==> src/rtl/led_mode_ctrl.sv <==
// rtl/led_mode_ctrl.sv - key-driven LED pattern controller (off/run/blink/count)
module led_mode_ctrl #(
    parameter int SCAN_DIV = 1_000_000,
    parameter int STEP_DIV = 50_000_000,
    parameter int CNT_W    = 26
) (
    input  logic       clk,
    input  logic       rst_n,
    input  logic [3:0] key_in,
    output logic [3:0] led_out,
    output logic [1:0] mode,
    output logic       paused,
    output logic [1:0] speed
);

    localparam int SCAN_W = (SCAN_DIV > 2) ? $clog2(SCAN_DIV) : 1;
    localparam logic [SCAN_W-1:0] SCAN_LAST = SCAN_W'(SCAN_DIV - 1);
    localparam logic [CNT_W-1:0]  STEP_P0   = CNT_W'(STEP_DIV);

    typedef enum logic [1:0] {
        MODE_OFF   = 2'd0,
        MODE_RUN   = 2'd1,
        MODE_BLINK = 2'd2,
        MODE_COUNT = 2'd3
    } mode_e;

    logic [3:0]        key_meta;
    logic [3:0]        key_sync;
    logic [3:0]        key_scan;
    logic [3:0]        key_prev;
    logic [SCAN_W-1:0] scan_cnt;
    logic              scan_vld;
    logic [3:0]        evt;

    mode_e             mode_q;
    mode_e             mode_nxt;
    logic              paused_q;
    logic [1:0]        speed_q;
    logic [3:0]        lit;
    logic [3:0]        lit_nxt;
    logic [3:0]        led_q;
    logic [CNT_W-1:0]  step_cnt;
    logic [CNT_W-1:0]  step_last;
    logic              stepping;
    logic              step_tick;

    function automatic logic [3:0] init_lit(input mode_e m);
        case (m)
            MODE_RUN:   init_lit = 4'b0001;
            MODE_BLINK: init_lit = 4'b1111;
            default:    init_lit = 4'b0000;
        endcase
    endfunction

    // Keys are sampled only once per scan period, which is what debounces them.
    always_ff @(posedge clk or negedge rst_n) begin
        if (!rst_n) begin
            key_meta <= 4'b1111;
            key_sync <= 4'b1111;
            key_scan <= 4'b1111;
            key_prev <= 4'b1111;
            scan_cnt <= '0;
            scan_vld <= 1'b0;
        end else begin
            key_meta <= key_in;
            key_sync <= key_meta;
            scan_vld <= 1'b0;
            if (scan_cnt == SCAN_LAST) begin
                scan_cnt <= '0;
                key_scan <= key_sync;
                key_prev <= key_scan;
                scan_vld <= 1'b1;
            end else begin
                scan_cnt <= scan_cnt + 1'b1;
            end
        end
    end

    assign evt = {4{scan_vld}} & key_prev & ~key_scan;

    assign mode_nxt  = mode_e'(mode_q + 2'd1);
    assign step_last = (STEP_P0 >> speed_q) - 1'b1;
    assign stepping  = (mode_q != MODE_OFF) && !paused_q;
    // >= so that a speed-up past the current count still ticks next cycle.
    assign step_tick = stepping && (step_cnt >= step_last);

    always_comb begin
        lit_nxt = lit;
        if (evt[0]) begin
            lit_nxt = init_lit(mode_nxt);
        end else if (evt[3]) begin
            lit_nxt = init_lit(mode_q);
        end else if (step_tick) begin
            case (mode_q)
                MODE_RUN:   lit_nxt = {lit[2:0], lit[3]};
                MODE_BLINK: lit_nxt = ~lit;
                MODE_COUNT: lit_nxt = lit + 4'd1;
                default:    lit_nxt = lit;
            endcase
        end
    end

    // Mode/pattern state; key events override a coincident step.
    always_ff @(posedge clk or negedge rst_n) begin
        if (!rst_n) begin
            mode_q   <= MODE_OFF;
            paused_q <= 1'b0;
            speed_q  <= 2'd0;
            lit      <= 4'b0000;
            led_q    <= 4'b1111;
            step_cnt <= '0;
        end else begin
            lit   <= lit_nxt;
            led_q <= ~lit_nxt;
            if (evt[2]) begin
                speed_q <= speed_q + 2'd1;
            end
            if (evt[0]) begin
                mode_q   <= mode_nxt;
                paused_q <= 1'b0;
                step_cnt <= '0;
            end else begin
                if (evt[1]) begin
                    paused_q <= ~paused_q;
                end
                if (evt[3] || step_tick) begin
                    step_cnt <= '0;
                end else if (stepping) begin
                    step_cnt <= step_cnt + 1'b1;
                end
            end
        end
    end

    assign led_out = led_q;
    assign mode    = mode_q;
    assign paused  = paused_q;
    assign speed   = speed_q;

endmodule

==> config.mk <==
export PLATFORM = asap7
export DESIGN_NAME = led_mode_ctrl
export DESIGN_NICKNAME = d
export VERILOG_FILES = /design/src/rtl/led_mode_ctrl.sv
export SDC_FILE = /design/constraint.sdc
export NUM_CORES = 1
export LEC_CHECK = 0
export ABC_AREA = 1
export BUFFER_PORTS_ARGS = -buffer_cell BUFx2_ASAP7_75t_R
export CAP_MARGIN = 20
export CORE_MARGIN = 1
export CORE_UTILIZATION = 55
export CORNER = WC
export DETAILED_ROUTE_END_ITERATION = 12
export PLACE_DENSITY = 0.72
export SLEW_MARGIN = 20
export SYNTH_ARGS = -nofsm -noshare
export SYNTH_HDL_FRONTEND = slang
export SYNTH_SLANG_ARGS = --single-unit
==> constraint.sdc <==
# times in ps, capacitances in fF
create_clock -name clk -period 640 [get_ports clk]
set_clock_uncertainty 5 [all_clocks]
set_input_delay 160 -clock clk [delete_from_list [all_inputs] [get_ports clk]]
set_output_delay 160 -clock clk [all_outputs]
set_load 2 [all_outputs]
==> asap7_excerpts/config.mk <==
# From asap7/config.mk (excerpt)
# The design's config.mk overrides what is set with ?=.
export DONT_USE_CELLS          = *x1p*_ASAP7* *xp*_ASAP7*
export DONT_USE_CELLS          += SDF* ICG*
export MIN_ROUTING_LAYER       ?= M2
export MIN_CLK_ROUTING_LAYER   ?= M4
export MAX_ROUTING_LAYER       ?= M7
==> asap7_excerpts/tech.lef <==
# From asap7/lef/asap7_tech_1x_201209.lef (excerpt)
LAYER M1
  TYPE ROUTING ;
  DIRECTION VERTICAL ;
  PITCH 0.036 ;
  WIDTH 0.018 ;
END M1
LAYER M2
  TYPE ROUTING ;
  DIRECTION HORIZONTAL ;
  WIDTH 0.018 ;
  PITCH 0.045 0.036 ;
END M2
LAYER M3
  TYPE ROUTING ;
  DIRECTION VERTICAL ;
  PITCH 0.036 ;
  WIDTH 0.018 ;
END M3
LAYER M4
  TYPE ROUTING ;
  DIRECTION HORIZONTAL ;
  PITCH 0.048 ;
  WIDTH 0.024 ;
END M4
LAYER M5
  TYPE ROUTING ;
  DIRECTION VERTICAL ;
  PITCH 0.048 ;
  WIDTH 0.024 ;
END M5
LAYER M6
  TYPE ROUTING ;
  DIRECTION HORIZONTAL ;
  PITCH 0.064 ;
  WIDTH 0.032 ;
END M6
LAYER M7
  TYPE ROUTING ;
  DIRECTION VERTICAL ;
  PITCH 0.064 ;
  WIDTH 0.032 ;
  TYPE ROUTING ;
  DIRECTION VERTICAL ;
END M7
# From asap7/lef/asap7sc7p5t_28_R_1x_220121a.lef (excerpt)
SITE asap7sc7p5t
  CLASS CORE ;
  SIZE 0.054 BY 0.270 ;
END asap7sc7p5t
==> asap7_excerpts/setRC.tcl <==
# From asap7/setRC.tcl (excerpt)
# Resistance in kohm and capacitance in fF, per um of wire. Final timing uses extracted values instead.
set_layer_rc -layer M2 -resistance 4.62311E-02 -capacitance 1.84542E-01
set_layer_rc -layer M3 -resistance 3.63251E-02 -capacitance 1.53955E-01
set_layer_rc -layer M4 -resistance 2.03083E-02 -capacitance 1.89434E-01
set_layer_rc -layer M5 -resistance 1.93005E-02 -capacitance 1.71593E-01
set_layer_rc -layer M6 -resistance 1.18619E-02 -capacitance 1.76146E-01
set_layer_rc -layer M7 -resistance 1.25311E-02 -capacitance 1.47030E-01
set_wire_rc -signal -resistance 3.23151E-02 -capacitance 1.73323E-01
set_wire_rc -clock -resistance 5.13971E-02 -capacitance 1.44549E-01
==> asap7_excerpts/cells.lib <==
/* Excerpt of the cell library that the flow read, with its values unchanged. It holds, for a
   selection of cell families, the type with the most total area after synthesis of the first run.
   Some cells of the worst setup path after layout of the first run are included. Some of that
   path's arcs have their delay table, in full. Further tables are examples, with their first few
   index points only. Units and nominal conditions, the same in each file, are given once. Other
   cells, attributes and tables are omitted. */
/* asap7/lib/NLDM/asap7sc7p5t_INVBUF_RVT_SS_nldm_220122.lib.gz */
library (asap7sc7p5t_INVBUF_RVT_SS_nldm_211120) {
  delay_model : table_lookup;
  capacitive_load_unit (1,ff);
  leakage_power_unit : "1pW";
  time_unit : "1ps";
  voltage_unit : "1V";
  input_threshold_pct_fall : 50;
  input_threshold_pct_rise : 50;
  nom_temperature : 100;
  nom_voltage : 0.63;
  output_threshold_pct_fall : 50;
  output_threshold_pct_rise : 50;
  slew_lower_threshold_pct_fall : 10;
  slew_lower_threshold_pct_rise : 10;
  slew_upper_threshold_pct_fall : 90;
  slew_upper_threshold_pct_rise : 90;
  operating_conditions (PVT_0P63V_100C) {
    process : 1;
    temperature : 100;
    voltage : 0.63;
  }
  lu_table_template (delay_template_7x7_x1) {
    variable_1 : input_net_transition;
    variable_2 : total_output_net_capacitance;
  }
  cell (BUFx2_ASAP7_75t_R) {
    area : 0.0729;
    pin (Y) {
      direction : output;
      function : "A";
      max_capacitance : 92.16;
      timing () {
        related_pin : "A";
        timing_sense : positive_unate;
        timing_type : combinational;
        cell_fall (delay_template_7x7_x1) {
          index_1 ("5, 10, 20, 40, 80, 160, 320");
          index_2 ("1.44, 2.88, 5.76, 11.52, 23.04, 46.08, 92.16");
          values ( \
            "27.6902, 32.3373, 40.2369, 54.6986, 82.7959, 138.678, 250.223", \
            "29.3422, 33.9744, 41.8852, 56.3616, 84.4575, 140.361, 251.908", \
            "32.9584, 37.607, 45.5072, 60.0092, 88.1342, 144.035, 255.588", \
            "39.9892, 44.6455, 52.5143, 66.8659, 94.9252, 150.788, 262.339", \
            "51.0861, 56.051, 64.2226, 78.8034, 106.827, 162.144, 273.686", \
            "65.5947, 71.0918, 79.6918, 94.6481, 122.853, 178.479, 288.892", \
            "84.2326, 90.3932, 99.7744, 115.247, 143.56, 199.475, 310.949" \
          );
        }
      }
    }
    pin (A) {
      direction : input;
      capacitance : 0.5065;
    }
  }
  cell (INVx1_ASAP7_75t_R) {
    area : 0.04374;
    leakage_power () {
      value : 707.158;
    }
    pin (Y) {
      direction : output;
      function : "!A";
      max_capacitance : 46.08;
      timing () {
        related_pin : "A";
        timing_sense : negative_unate;
        timing_type : combinational;
        cell_fall (delay_template_7x7_x1) {
          index_1 ("5, 10, 20, 40, 80, 160, 320");
          index_2 ("0.72, 1.44, 2.88, 5.76, 11.52, 23.04, 46.08");
          values ( \
            "8.10077, 11.6397, 18.61, 32.5206, 60.4052, 116.053, 227.272", \
            "10.0385, 13.475, 20.5114, 34.4091, 62.2385, 117.783, 229.035", \
            "13.3213, 17.2632, 24.2587, 38.2193, 66.037, 121.527, 232.688", \
            "17.9629, 23.5335, 31.9242, 45.8725, 73.6283, 129.002, 240.03", \
            "24.2246, 32.2549, 44.0278, 61.344, 89.3587, 144.255, 254.776", \
            "32.7812, 43.8698, 60.0924, 84.6722, 119.795, 176.055, 286.655", \
            "43.8774, 59.4999, 82.2933, 116.631, 166.354, 236.966, 349.355" \
          );
        }
      }
    }
    pin (A) {
      direction : input;
      capacitance : 0.578766;
    }
  }
}
/* asap7/lib/NLDM/asap7sc7p5t_OA_RVT_SS_nldm_211120.lib.gz */
library (asap7sc7p5t_OA_RVT_SS_nldm_211120) {
  cell (OAI21x1_ASAP7_75t_R) {
    area : 0.11664;
    leakage_power () {
      value : 1909.21;
    }
    pin (Y) {
      direction : output;
      function : "(!A1 * !A2) + (!B)";
      max_capacitance : 46.08;
    }
    pin (A1) {
      direction : input;
      capacitance : 1.02824;
    }
    pin (A2) {
      direction : input;
      capacitance : 0.874367;
    }
    pin (B) {
      direction : input;
      capacitance : 1.16756;
    }
  }
}
/* asap7/lib/NLDM/asap7sc7p5t_SEQ_RVT_SS_nldm_220123.lib */
library (asap7sc7p5t_SEQ_RVT_SS_nldm_220123) {
  power_lut_template (passive_power_template_7x1) {
    variable_1 : input_transition_time;
  }
  cell (DFFASRHQNx1_ASAP7_75t_R) {
    area : 0.37908;
    leakage_power () {
      value : 4004.39;
    }
    pin (QN) {
      direction : output;
      function : "IQN";
      max_capacitance : 46.08;
    }
    pin (CLK) {
      direction : input;
      capacitance : 0.433982;
      internal_power () {
        when : "(!D * !RESETN * !SETN * !QN)";
        rise_power (passive_power_template_7x1) {
          index_1 ("5, 10, 20");
          values ( \
            "0.212268, 0.210696, 0.208206" \
          );
        }
      }
    }
    pin (D) {
      direction : input;
      capacitance : 0.527811;
    }
    pin (RESETN) {
      direction : input;
      capacitance : 0.704025;
    }
    pin (SETN) {
      direction : input;
      capacitance : 1.02641;
    }
    ff (IQN,IQNN) {
      clear : "!SETN";
      clocked_on : "CLK";
      next_state : "!D";
      preset : "!RESETN";
    }
  }
}
/* asap7/lib/NLDM/asap7sc7p5t_SIMPLE_RVT_SS_nldm_211120.lib.gz */
library (asap7sc7p5t_SIMPLE_RVT_SS_nldm_211120) {
  power_lut_template (power_template_7x7_x1) {
    variable_1 : input_transition_time;
    variable_2 : total_output_net_capacitance;
  }
  cell (NAND2x1_ASAP7_75t_R) {
    area : 0.08748;
    leakage_power () {
      value : 1019.9;
    }
    pin (Y) {
      direction : output;
      function : "(!A) + (!B)";
      max_capacitance : 46.08;
      internal_power () {
        related_pin : "B";
        rise_power (power_template_7x7_x1) {
          index_1 ("5, 10");
          index_2 ("0.72, 1.44, 2.88");
          values ( \
            "0.154834, 0.159677, 0.1632", \
            "0.148475, 0.154539, 0.158739" \
          );
        }
      }
    }
    pin (A) {
      direction : input;
      capacitance : 0.924899;
    }
    pin (B) {
      direction : input;
      capacitance : 0.924444;
    }
  }
  cell (NOR2x1_ASAP7_75t_R) {
    area : 0.08748;
    leakage_power () {
      value : 1352.53;
    }
    pin (Y) {
      direction : output;
      function : "(!A * !B)";
      max_capacitance : 46.08;
    }
    pin (A) {
      direction : input;
      capacitance : 0.940205;
    }
    pin (B) {
      direction : input;
      capacitance : 0.955654;
    }
  }
}
; ---- The excerpt's cells in the synthesized netlist of the first run
[synth_cell_usage]
columns = cell_type, n, total_area_um2
row1 = DFFASRHQNx1, 76, 28.810
row2 = NAND2x1, 66, 5.774
row3 = NOR2x1, 66, 5.774
row4 = INVx1, 88, 3.849
row5 = OAI21x1, 29, 3.383
row6 = BUFx2, 5, 0.364
row7 = types not in the excerpt (32), 209, 23.999
row8 = total, 539, 71.952

; ---- Slew, load and delay along the final worst setup path of the first run
; Loads are pin plus wire capacitance. Wire resistance can move a delay away from a plain table lookup.
[layout_launch]
path_kind = reg-to-reg
launch_clock_arrival_ps = 89.5
[layout_path_arcs]
columns = cell_type, pins, edge_in_out, wire_delay_in_ps, input_slew_ps, fanout, load_fF, arc_delay_ps
row1 = DFFASRHQNx1, CLK->QN, rise->fall, 0.0, 31.7, 2, 1.29, 97.2
row2 = BUFx3, A->Y, fall->fall, 0.1, 42.3, 12, 15.56, 62.1
row3 = NAND2x2, A->Y, fall->rise, 1.3, 62.8, 10, 9.49, 62.0
row4 = XOR2x2, A->Y, rise->fall, 1.0, 86.4, 1, 0.93, 55.4
row5 = NAND2x1, A->Y, fall->rise, 0.1, 17.1, 2, 2.05, 28.0
row6 = NOR2x1, B->Y, rise->fall, 0.2, 39.9, 2, 1.86, 28.1
row7 = NAND2x1, A->Y, fall->rise, 0.2, 30.4, 2, 1.75, 31.0
row8 = INVx1, A->Y, rise->fall, 0.1, 37.9, 1, 1.08, 20.1
row9 = OAI21x1, A2->Y, fall->rise, 0.1, 20.6, 3, 3.14, 34.4
row10 = OAI21x1, A1->Y, rise->fall, 0.3, 58.3, 9, 9.52, 62.6
row11 = BUFx2, A->Y, fall->fall, 2.5, 103.3, 4, 4.24, 64.2
row12 = AOI211x1, B->Y, fall->rise, 0.4, 32.4, 1, 0.72, 25.3
[layout_path_end]
arrival_time_ps = 666.1
t_required_ps = 691.6
path_slack_ps = 25.6

==> key figures, run 1 <==
Die
  • Core area: 129 sq um
  • Die Ht: 13.4 um
  • Initial Utilization: a little under three fifths
  • DIE AREA: 181 sq um
  • Die span in x: ~13 um
  • Row count: 42
  • # IOs: 15

GRT
  • First-pass GRT wire length: 2010 um
  • Congestion Overflow GR: 0
  • Number of global-route vias before repair: ~4,400
  • GRT Util Overall: 8.64%
  • Largest net degree at the start of global routing: 54

Cells and area
  • Share of layout cells above drive strength 1: about 17%
  • Fillers: 690
  • N_diodes: 0
  • Nets: 648
  • Area growth syn-to-layout: 12.0%
  • Finished Core Util: 62.4%
  • Post-route design area: 80.6 sq um

Run
  • Max-cap violations: 0

Detailed routing
  • Violation count after the first detailed-route iteration: just over 80
  • Top layer reached by signal wires: M5
  • Vias: approximately 4,600
  • DRC: 0
  • WL M3: slightly above 600 um
  • Post-route ant nets: 0
  • M2 WL: 495 um
  • Drt first pass iters: 4
  • Avg WL per Cell: about 1.6 um
  • Drt total wl: 1200 um
  • Wire length on M4: 66 um
  • Number of vias per cell: around 6.3

Clock network
  • CTS resizes: 0
  • Clock Tree Buf Depth: 2
  • Root Buffer: BUFx4
  • CTS tree: done
  • Hold_buf cts: 0
  • Post-CTS Setup Inserts: 0
  • CTS H-tree lvls: 3
  • Worst skew pair latency: 92 ps
  • CTS Buf Count: 9
  • Clock Sinks: 76
  • Reg clk slew, reported paths: 33 ps

Timing
  • Sum of negative setup slack: 0 ps
  • Final setup viols: 0
  • Final critical-path share of the clock period: between 90% and 100%
  • Fmax achieved: 1630 MHz
  • Clock period minus worst slack: 614 ps
  • Slew headroom: 52.7%
  • Slew Viols, Final: 0
  • Final hold vios: 0
  • RSZ-0062 raised after global routing: false
  • Slew @ Worst Pin: 151 ps

Setup path
  • R2R setup slack: between 20 and 30 ps
  • Critical Path Start: speed[0]
  • Required @ worst endpoint: approximately 690 ps
  • Cells on worst reg2reg path: 11
  • Type of the worst setup path: register to register
  • CP max FO: 12
  • CP arrival: ~670 ps
  • Worst R2R Start: speed[0]
  • Critical path capture point type: register
  • CP Launch Type: register
  • CP endpoint: step_cnt[9]
  • Critical R2R Capture: step_cnt[9]

Yosys
  • Synth area leaders: DFFASRHQNx1, NAND2x1, NOR2x1, INVx1, OAI21x1
  • Register bit count reported by yosys: 76
  • Mapped Area: 72.0 sq um
  • Post-synth ARST share: 100%
  • Post-Synthesis Cells: around 540
  • Syn. warnings: 1
  • Count of different cell masters after synthesis: 38
  • Ys flop type: DFFASRHQNx1
  • Area fraction of the dominant cell type after synthesis: 40.0%
  • Mean post-synth cell area: 0.133 sq um
  • Synth area leader: DFFASRHQNx1
  • Most frequent cell after synthesis: INVx1
  • Seq/Total Area, Yosys: 40.0%
  • Commonest cells in the netlist: INVx1, DFFASRHQNx1, NAND2x1, NOR2x1, AND3x1

Power
  • P per Cell Area: roughly 1800 mW/mm^2
  • Sequential Power Share: 44.7%
  • Combinational group share of total power: 4.7%
  • Int Pwr: 0.107 mW
  • Max VDD drop: 0.851 mV
  • Clock power share: 50.6%
  • Net switching fraction of the power: between 20 and 30%
  • Sw power: 0.0396 mW
  • P_leak: 896 nW

Placement
  • Number of buffers added on ports: 14
  • Dpl cell area: around 80 sq um
  • Placer Congestion: 0.536
  • Post-DP HPWL: 934 um

Outcome
  • Status: complete, no violations

Worst hold path
  • Hold Path Class: input pin to async pin
layer usage:
layer	up-vias	GRT usage, %
M5	0	2.25
M3	177	17.6
M7	-	0
M4	16	1.78
M6	0	0
M2	2592	20.6
M1	1831	-
stage by stage:
step	std cells	worst slack [ps]	hold WS [ps]	total power, mW
CTS	724	26.9	58.7	0.148
global placement	711	41.3	62.8	0.0739
finish	728	25.6	57.5	0.148
global route	728	0.705	47.8	0.153
detailed placement	711	31.2	64.2	0.0739
floorplan	614	97.8	62.2	0.0711
critical path, cell delays in order (launching register included):
cell and delay, ps:
DFFASRHQNx1 97, BUFx3 62, NAND2x2 62, XOR2x2 55, NAND2x1 28, NOR2x1 28
NAND2x1 31, INVx1 20, OAI21x1 34, OAI21x1 63, BUFx2 64, AOI211x1 25
cells by family after synthesis:
family	synth area share, %
adder cells (fa/ha/maj)	0.365
buffers and inverters	8.17
flip-flops	40.0
AND/OR/NAND/NOR	30.2
XOR/XNOR	5.59
other	0.0608
AO/OA/AOI/OAI	15.6
power groups by stage:
stage / combinational [mW] / sequential, mW / clock [mW]
2_1_floorplan: 0.00303 / 0.0681 / 0
3_3_place_gp: 0.00585 / 0.0681 / 0
3_5_place_dp: 0.00586 / 0.0681 / 0
4_1_cts: 0.00588 / 0.0661 / 0.0756
5_1_grt: 0.00754 / 0.0661 / 0.0795
6_report: 0.00696 / 0.0661 / 0.0748
cell type report:
type | count | area [sq um] | share of cell area, %
multi-input combinational | 356 | 37.2 | 46.2
sequential | 76 | 28.8 | 35.7
inverter | 93 | 4.23 | 5.25
tie | 76 | 3.32 | 4.12
timing repair buffer | 30 | 2.83 | 3.51
tap | 84 | 2.45 | 3.04
clock buffer | 13 | 1.74 | 2.15
worst min path at each step:
| stage | from | end | depth (start not counted) |
|---|---|---|---|
| after floorplan | key_meta[0] | key_sync[0] | 1 |
| after global placement | key_meta[2] | key_sync[2] | 1 |
| after detailed placement | key_meta[1] | key_sync[1] | 1 |
| after CTS | key_in[1] | key_meta[1] | 1 |
| after global routing | rst_n | step_cnt[6] | 1 |
| final | rst_n | step_cnt[6] | 1 |
layout by cell type (no fill, tap or decap), types with 12 or more instances in the layout:
| master | instances |
|---|---|
| AO21x1 | 31 |
| TIEHIx1 | 76 |
| AND2x2 | 19 |
| NAND3x1 | 13 |
| DFFASRHQNx1 | 76 |
| NOR2x1 | 66 |
| XOR2x2 | 20 |
| BUFx2 | 23 |
| AND3x1 | 32 |
| INVx1 | 88 |
| OR3x1 | 12 |
| NAND2x1 | 66 |
| AOI21x1 | 23 |
| OAI21x1 | 29 |
flip-flops by register name (all words and copies together), names as in the netlist:
name / count
key_sync: 4
key_scan: 4
key_meta: 4
mode: 2
step_cnt: 26
scan_vld: 1
lit: 4
scan_cnt: 20
paused: 1
led_out: 4
key_prev: 4
speed: 2
Power figures use the tool's default switching activity.
==> inputs of run 2 (changes only) <==
--- a/config.mk
+++ b/config.mk
@@ -13,6 +13,7 @@
 export CORNER = WC
 export DETAILED_ROUTE_END_ITERATION = 12
 export PLACE_DENSITY = 0.72
+export REMOVE_ABC_BUFFERS = 1
 export SLEW_MARGIN = 20
 export SYNTH_ARGS = -nofsm -noshare
 export SYNTH_HDL_FRONTEND = slang
==> run 2 against run 1 <==
Effect of this change:
- final area decreased by 1.1%
- setup slack got worse by 0.63 ps
- power decreased by 4.0%
- sequential power about the same
- routed wire length decreased by 4.7%
- critical path depth increased by 3
- combinational power decreased by 15%
- non-clock buffer count decreased by 4
- global-route usage decreased by 0.31 points
- die area unchanged
- count of clock-buffer cells in the layout unchanged
- maximum frequency decreased by 0.10%
- largest cell class unchanged
==> key figures, run 2 (same netlist as run 1, synthesis figures left out) <==
Die
  • DIE AREA: 181 sq um (unchanged)
  • # IOs: 15 (unchanged)
  • Die Ht: 13.4 um (unchanged)
  • Core area: 129 sq um (unchanged)
  • Row count: 42 (unchanged)
  • Initial Utilization: 55.7% (unchanged)
  • Die span in x: 13.4 um (unchanged)

Setup path
  • Type of the worst setup path: register to register (unchanged)
  • Critical path capture point type: register (unchanged)
  • Required @ worst endpoint: 696 ps (was 692 ps)
  • CP Launch Type: register (unchanged)
  • CP max FO: 20 (was 12)
  • CP arrival: 671 ps (was 666 ps)

Cells and area
  • Commonest non-fill, non-tap cell in the layout: INVx1 (unchanged)
  • N_diodes: 0 (unchanged)
  • Finished Core Util: 61.7% (was 62.4%)
  • Highest-count cells in the layout ignoring fill and taps: INVx1, DFFASRHQNx1, TIEHIx1, NOR2x1, NAND2x1 (unchanged)
  • Finished Layout Cells: 726 (was 728)
  • Largest register FFs: 26 (unchanged)
  • Post-route design area: 79.7 sq um (was 80.6 sq um)
  • Share of layout cells above drive strength 1: 16.7% (was 16.9%)
  • Nets: 644 (was 648)
  • Area growth syn-to-layout: 10.8% (was 12.0%)
  • Regs by FF count: step_cnt x26, scan_cnt x20 (unchanged)
  • Biggest register: step_cnt (unchanged)

Detailed routing
  • Post-route ant nets: 0 (unchanged)
  • M2 WL: 459 um (was 495 um)
  • Violation count after the first detailed-route iteration: 112 (was 82)
  • DRC: 0 (unchanged)
  • Drt first pass iters: 2 (was 4)
  • Vias: 4,588 (was 4,616)
  • Drt total wl: 1140 um (was 1200 um)
  • WL M3: 600 um (was 619 um)
  • Wire length on M4: 64 um (was 66 um)
  • Avg WL per Cell: 1.57 um (was 1.65 um)
  • Number of vias per cell: 6.32 (was 6.34)

Timing
  • Fmax achieved: 1630 MHz (about the same)
  • Final hold vios: 0 (unchanged)
  • Slew @ Worst Pin: 237 ps (was 151 ps)
  • Slew headroom: 25.9% (was 52.7%)
  • Clock period minus worst slack: 615 ps (was 614 ps)
  • Slew Viols, Final: 0 (unchanged)
  • Final setup viols: 0 (unchanged)
  • Final critical-path share of the clock period: 96.1% (was 96.0%)
  • RSZ-0062 raised after global routing: false (unchanged)
  • Final setup margin: 24.9 ps (was 25.6 ps)

Clock network
  • Clock Sinks: 76 (unchanged)
  • Clock Tree Buf Depth: 2 (unchanged)
  • CTS H-tree lvls: 3 (unchanged)
  • Hold_buf cts: 0 (unchanged)
  • CTS resizes: 0 (unchanged)
  • Post-CTS Setup Inserts: 0 (unchanged)
  • CTS tree: done (unchanged)
  • Worst skew pair latency: 93 ps (was 92 ps)
  • CTS Buf Count: 9 (unchanged)
  • Root Buffer: BUFx4 (unchanged)
  • Reg clk slew, reported paths: 38 ps (was 33 ps)

GRT
  • Number of global-route vias before repair: 4,393 (was 4,364)
  • Congestion Overflow GR: 0 (unchanged)
  • GRT Util Overall: 8.33% (was 8.64%)
  • Largest net degree at the start of global routing: 58 (was 54)
  • First-pass GRT wire length: 1980 um (was 2010 um)

Worst hold path
  • Hold Path Class: input pin to register (was input pin to async pin)

Placement
  • Dpl cells: 711 (unchanged)
  • Number of buffers added on ports: 14 (unchanged)
  • Placer Congestion: 0.533 (was 0.536)
  • Post-DP HPWL: 905 um (was 934 um)
  • Pre-CTS setup slack: 33.5 ps (was 31.2 ps)
  • Dpl cell area: 78.0 sq um (was 78.1 sq um)

Outcome
  • Status: complete, no violations (unchanged)

Run
  • Max-cap violations: 0 (unchanged)

Power
  • Max VDD drop: 0.846 mV (was 0.851 mV)
  • P_leak: 873 nW (was 896 nW)
  • P per Cell Area: 1780 mW/mm^2 (was 1830 mW/mm^2)
-- run 2: changes by cell type in the layout (fill, tap and decap cells not counted) --
cell and change:
BUFx5 +1, INVx5 +1, INVx6 +1, BUFx8 +1, BUFx16f -2, BUFx6f -1
BUFx10 -3
-- run 2: final timing paths --
check,slack [ps],endpoint,cells past startpoint,startpoint
setup / recovery,25,step_cnt[24],14,speed[0]
hold / removal,61,key_meta[2],1,key_in[2]
setup reg to reg,25,step_cnt[24],14,speed[0]
hold reg to reg,64,key_sync[2],1,key_meta[2]
max in group asynchronous,361,scan_cnt[14],2,rst_n
min in group asynchronous,99,step_cnt[11],1,rst_n
-- run 2: power breakdown --
group,internal [mW],leakage [nW],switching (mW)
Combinational,0.000511,693,0.00474
Sequential,0.0657,151,0.000217
Clock,0.0331,28.2,0.0367
-- run 2: layout make-up --
| class | count | area (sq um) |
|---|---|---|
| Fill cell | 710 | 49.5 |
| Multi-Input combinational cell | 356 | 37.2 |
| Sequential cell | 76 | 28.8 |
| Inverter | 93 | 4.23 |
| Tie cell | 76 | 3.32 |
| Tap cell | 84 | 2.45 |
| Timing Repair Buffer | 26 | 2.01 |
| Clock buffer | 13 | 1.44 |
| Clock inverter | 2 | 0.219 |
-- run 2: critical path, stage by stage, from the launching register on --
cell	delay [ps]
DFFASRHQNx1	99
BUFx3	63
NAND2x2	61
AND2x2	47
INVx1	13
AOI21x1	21
AOI21x1	25
NAND2x1	37
INVx1	21
AOI21x1	29
AOI21x1	32
BUFx5	60
NAND2x1	28
NAND2x1	18
NAND2x1	16
-- run 2: metrics by stage --
step	total power, mW	setup TNS (ps)	hold slack (ps)
after floorplan	0.0710	-917	62.2
after global placement	0.0739	0	63.0
after detailed placement	0.0740	0	64.7
after CTS	0.143	0	57.9
after global routing	0.147	0	51.9
final	0.142	0	60.5
-- run 2: layer usage --
layer	global-route usage [%]	up-vias	part of all wire [%]
M2	19.3	2577	40
M3	17.5	165	52
M5	2.00	0	1.7
M6	0	0	0
M1	-	1825	-
M7	0	-	0
M4	1.80	21	5.6
==> inputs of run 3 (changes only) <==
--- a/config.mk
+++ b/config.mk
@@ -5,7 +5,6 @@
 export SDC_FILE = /design/constraint.sdc
 export NUM_CORES = 1
 export LEC_CHECK = 0
-export ABC_AREA = 1
 export BUFFER_PORTS_ARGS = -buffer_cell BUFx2_ASAP7_75t_R
 export CAP_MARGIN = 20
 export CORE_MARGIN = 1
==> run 3 against run 2 <==
Effect of this change:
- maximum frequency down 1.8%
- synthesized cell count is 27% lower
- count of clock-buffer cells in the layout is 4 lower
- critical path depth shrank 6
- worst hold slack got worse by 19 ps
- flip-flop and latch count stayed put
- clock power decreased by 13%
- core utilization up 4.4 points
- combinational power grew 11%
- largest cell class is now registers
==> key figures, run 3 <==
Placement
  • Placer Congestion: 0.593 (was 0.533)
  • Post-DP HPWL: 718 um (was 905 um)
  • Number of buffers added on ports: 14 (unchanged)
  • Pre-CTS setup slack: 12.5 ps (was 33.5 ps)

Yosys
  • Synth area leader: DFFASRHQNx1 (unchanged)
  • Syn. warnings: 1 (unchanged)
  • Commonest cells in the netlist: DFFASRHQNx1, INVx1, OR3x1, NAND2x1, AND3x1 (was INVx1, DFFASRHQNx1, NAND2x1, NOR2x1, AND3x1)
  • Post-synth ARST share: 100% (unchanged)
  • Area fraction of the dominant cell type after synthesis: 47.9% (was 40.0%)
  • Register bit count reported by yosys: 76 (unchanged)
  • Seq/Total Area, Yosys: 47.9% (was 40.0%)
  • Mapped Area: 60.2 sq um (was 72.0 sq um)
  • Most frequent cell after synthesis: DFFASRHQNx1 (was INVx1)
  • Synth area leaders: DFFASRHQNx1, OR3x1, NAND2x1, XOR2x2, AND3x1 (was DFFASRHQNx1, NAND2x1, NOR2x1, INVx1, OAI21x1)
  • Count of different cell masters after synthesis: 33 (was 38)
  • Ys flop type: DFFASRHQNx1 (unchanged)
  • Mean post-synth cell area: 0.152 sq um (was 0.133 sq um)
  • Post-Synthesis Cells: 396 (was 539)

Setup path
  • CP arrival: 695 ps (was 671 ps)
  • CP dominant cell by count: OR4x1
  • CP peak stage delay: 112 ps (was 99 ps)
  • Critical-path top delay cell: DFFASRHQNx1 (unchanged)
  • CP Launch Type: register (unchanged)
  • Required @ worst endpoint: 708 ps (was 696 ps)
  • Worst R2R Start: step_cnt[2] (was speed[0])
  • Critical path capture point type: register (unchanged)
  • Critical Path Start: step_cnt[2] (was speed[0])
  • CP max FO: 4 (was 20)
  • Type of the worst setup path: register to register (unchanged)
  • CP Cell Sequence: OR4x1 > OR3x1 > OR5x1 > OR4x1 > OR4x1 > OR3x1 > XNOR2x2 > AND2x2 (was BUFx3 > NAND2x2 > AND2x2 > INVx1 > AOI21x1 > AOI21x1 > NAND2x1 > INVx1 > AOI21x1 > AOI21x1 > BUFx5 > NAND2x1 > NAND2x1 > NAND2x1)

Die
  • Die Ht: 12.5 um (was 13.4 um)
  • Die span in x: 12.5 um (was 13.4 um)
  • Core area: 107 sq um (was 129 sq um)
  • # IOs: 15 (unchanged)
  • Initial Utilization: 56.3% (was 55.7%)
  • DIE AREA: 155 sq um (was 181 sq um)
  • Row count: 38 (was 42)

Timing
  • Clock period minus worst slack: 626 ps (was 615 ps)
  • Final hold vios: 0 (unchanged)
  • RSZ-0062 raised after global routing: false (unchanged)
  • Final critical-path share of the clock period: 97.8% (was 96.1%)
  • Final setup viols: 0 (unchanged)
  • Slew headroom: 42.2% (was 25.9%)
  • Final setup margin: 13.8 ps (was 24.9 ps)
  • Slew @ Worst Pin: 185 ps (was 237 ps)
  • Slew Viols, Final: 0 (unchanged)
  • Fmax achieved: 1600 MHz (was 1630 MHz)

Power
  • Max VDD drop: 0.956 mV (was 0.846 mV)
  • P per Cell Area: 1880 mW/mm^2 (was 1780 mW/mm^2)
  • Tot Pwr: 0.133 mW (was 0.142 mW)
  • P_leak: 793 nW (was 873 nW)

Worst hold path
  • Hold_sp: key_in[3] (was key_in[2])
  • Hold Path Class: input pin to register (unchanged)

Outcome
  • Status: complete, no violations (unchanged)

Detailed routing
  • Post-route ant nets: 0 (unchanged)
  • Drt total wl: 968 um (was 1140 um)
  • Number of vias per cell: 6.58 (was 6.32)
  • DRC: 0 (unchanged)
  • Violation count after the first detailed-route iteration: 79 (was 112)
  • Drt first pass iters: 4 (was 2)
  • Vias: 3,948 (was 4,588)
  • Avg WL per Cell: 1.61 um (was 1.57 um)

Clock network
  • CTS tree: done (unchanged)
  • CTS Buf Count: 9 (unchanged)
  • Clock Tree Buf Depth: 2 (unchanged)
  • Worst skew pair latency: 101 ps (was 93 ps)
  • Hold_buf cts: 0 (unchanged)
  • Clock Sinks: 76 (unchanged)
  • Root Buffer: BUFx2 (was BUFx4)
  • Reg clk slew, reported paths: 67 ps (was 38 ps)
  • CTS H-tree lvls: 3 (unchanged)

Cells and area
  • Area growth syn-to-layout: 17.4% (was 10.8%)
  • Nets: 525 (was 644)
  • Regs by FF count: step_cnt x26, scan_cnt x20 (unchanged)
  • Largest register FFs: 26 (unchanged)
  • Highest-count cells in the layout ignoring fill and taps: DFFASRHQNx1, TIEHIx1, BUFx2, OR3x1 (was INVx1, DFFASRHQNx1, TIEHIx1, NOR2x1, NAND2x1)
  • Share of layout cells above drive strength 1: 31.3% (was 16.7%)
  • N_diodes: 0 (unchanged)
  • Biggest register: step_cnt (unchanged)

GRT
  • Number of global-route vias before repair: 3,694 (was 4,393)
  • Largest net degree at the start of global routing: 47 (was 58)
  • First-pass GRT wire length: 1650 um (was 1980 um)
  • GRT Util Overall: 8.10% (was 8.33%)
  • Congestion Overflow GR: 0 (unchanged)

Run
  • Max-cap violations: 0 (unchanged)
-- run 3: cell count changes after synthesis, sizes merged, moves of 18 or more --
cell / delta
INV: -62
NOR2: -57
OR2: +18
NAND2: -38
OR3: +19
AOI21: -20
-- run 3: cells by family (layout without fill, tap and decap cells) --
family	count (synthesis)	after routing	share of synthesized area (%)
XOR/XNOR	26	26	6.95
AND/OR/NAND/NOR	163	163	24.6
AO/OA/AOI/OAI	83	83	16.3
flip-flops	76	76	47.9
other	1	76	0.0727
buffers and inverters	47	100	4.26
-- run 3: what timing repair did --
item	CTS	global route
setup buffers	0	3
setup endpoints to repair	0	28
gates resized for setup	0	4
-- run 3: final cells by class --
| class | count | area (sq um) |
|---|---|---|
| Fill cell | 597 | 36.2 |
| Sequential cell | 76 | 28.8 |
| Multi-Input combinational cell | 272 | 28.8 |
| Timing Repair Buffer | 53 | 4.42 |
| Tie cell | 76 | 3.32 |
| Tap cell | 76 | 2.22 |
| Inverter | 31 | 1.37 |
| Clock inverter | 7 | 1.12 |
| Clock buffer | 9 | 0.656 |
-- run 3: path summary, 6_finish.rpt --
| kind | endpoint | slack, ps | cells after the start |
|---|---|---|---|
| setup / recovery | step_cnt[24] | 14 | 8 |
| hold / removal | key_meta[3] | 41 | 1 |
| setup reg to reg | step_cnt[24] | 14 | 8 |
| hold reg to reg | key_sync[0] | 61 | 1 |
| max in group asynchronous | scan_cnt[5] | 380 | 4 |
| min in group asynchronous | key_meta[3] | 42 | 1 |
-- run 3: routing by layer --
metal / routed length, um / global-route usage, %
M2: 360 / 18.3
M3: 516 / 17.3
M4: 73 / 2.09
M5: 16 / 1.95
M6: 0 / 0
M7: 0 / 0
-- run 3: metrics by stage --
| stage | TNS (ps) | hold slack, ps | utilization [%] | cells | instance area, sq um |
|---|---|---|---|---|---|
| after floorplan | -1737 | 62.2 | - | 455 | 62.3 |
| final | 0 | 41.3 | 66.1 | 600 | 70.7 |
| after global placement | 0 | 62.4 | 63.7 | 579 | 68.1 |
| after detailed placement | 0 | 63.4 | 63.7 | 579 | 68.1 |
| after CTS | 0 | 36.2 | 65.3 | 595 | 69.9 |
| after global routing | 0 | 27.8 | 66.1 | 600 | 70.7 |
-- run 3: worst max-delay path, delay by kind of cell, from the launching register on --
family,cells,cell delay [ps]
flip-flops,1,112
XOR/XNOR,1,49
AND/OR/NAND/NOR,7,432
-- run 3: power by group --
| part | switching [mW] | total [mW] | internal, mW |
|---|---|---|---|
| clock | 0.0433 | 0.0607 | 0.0173 |
| combinational | 0.00485 | 0.00661 | 0.00114 |
| sequential | 0.000196 | 0.0658 | 0.0654 |
| total | 0.0484 | 0.133 | 0.0839 |
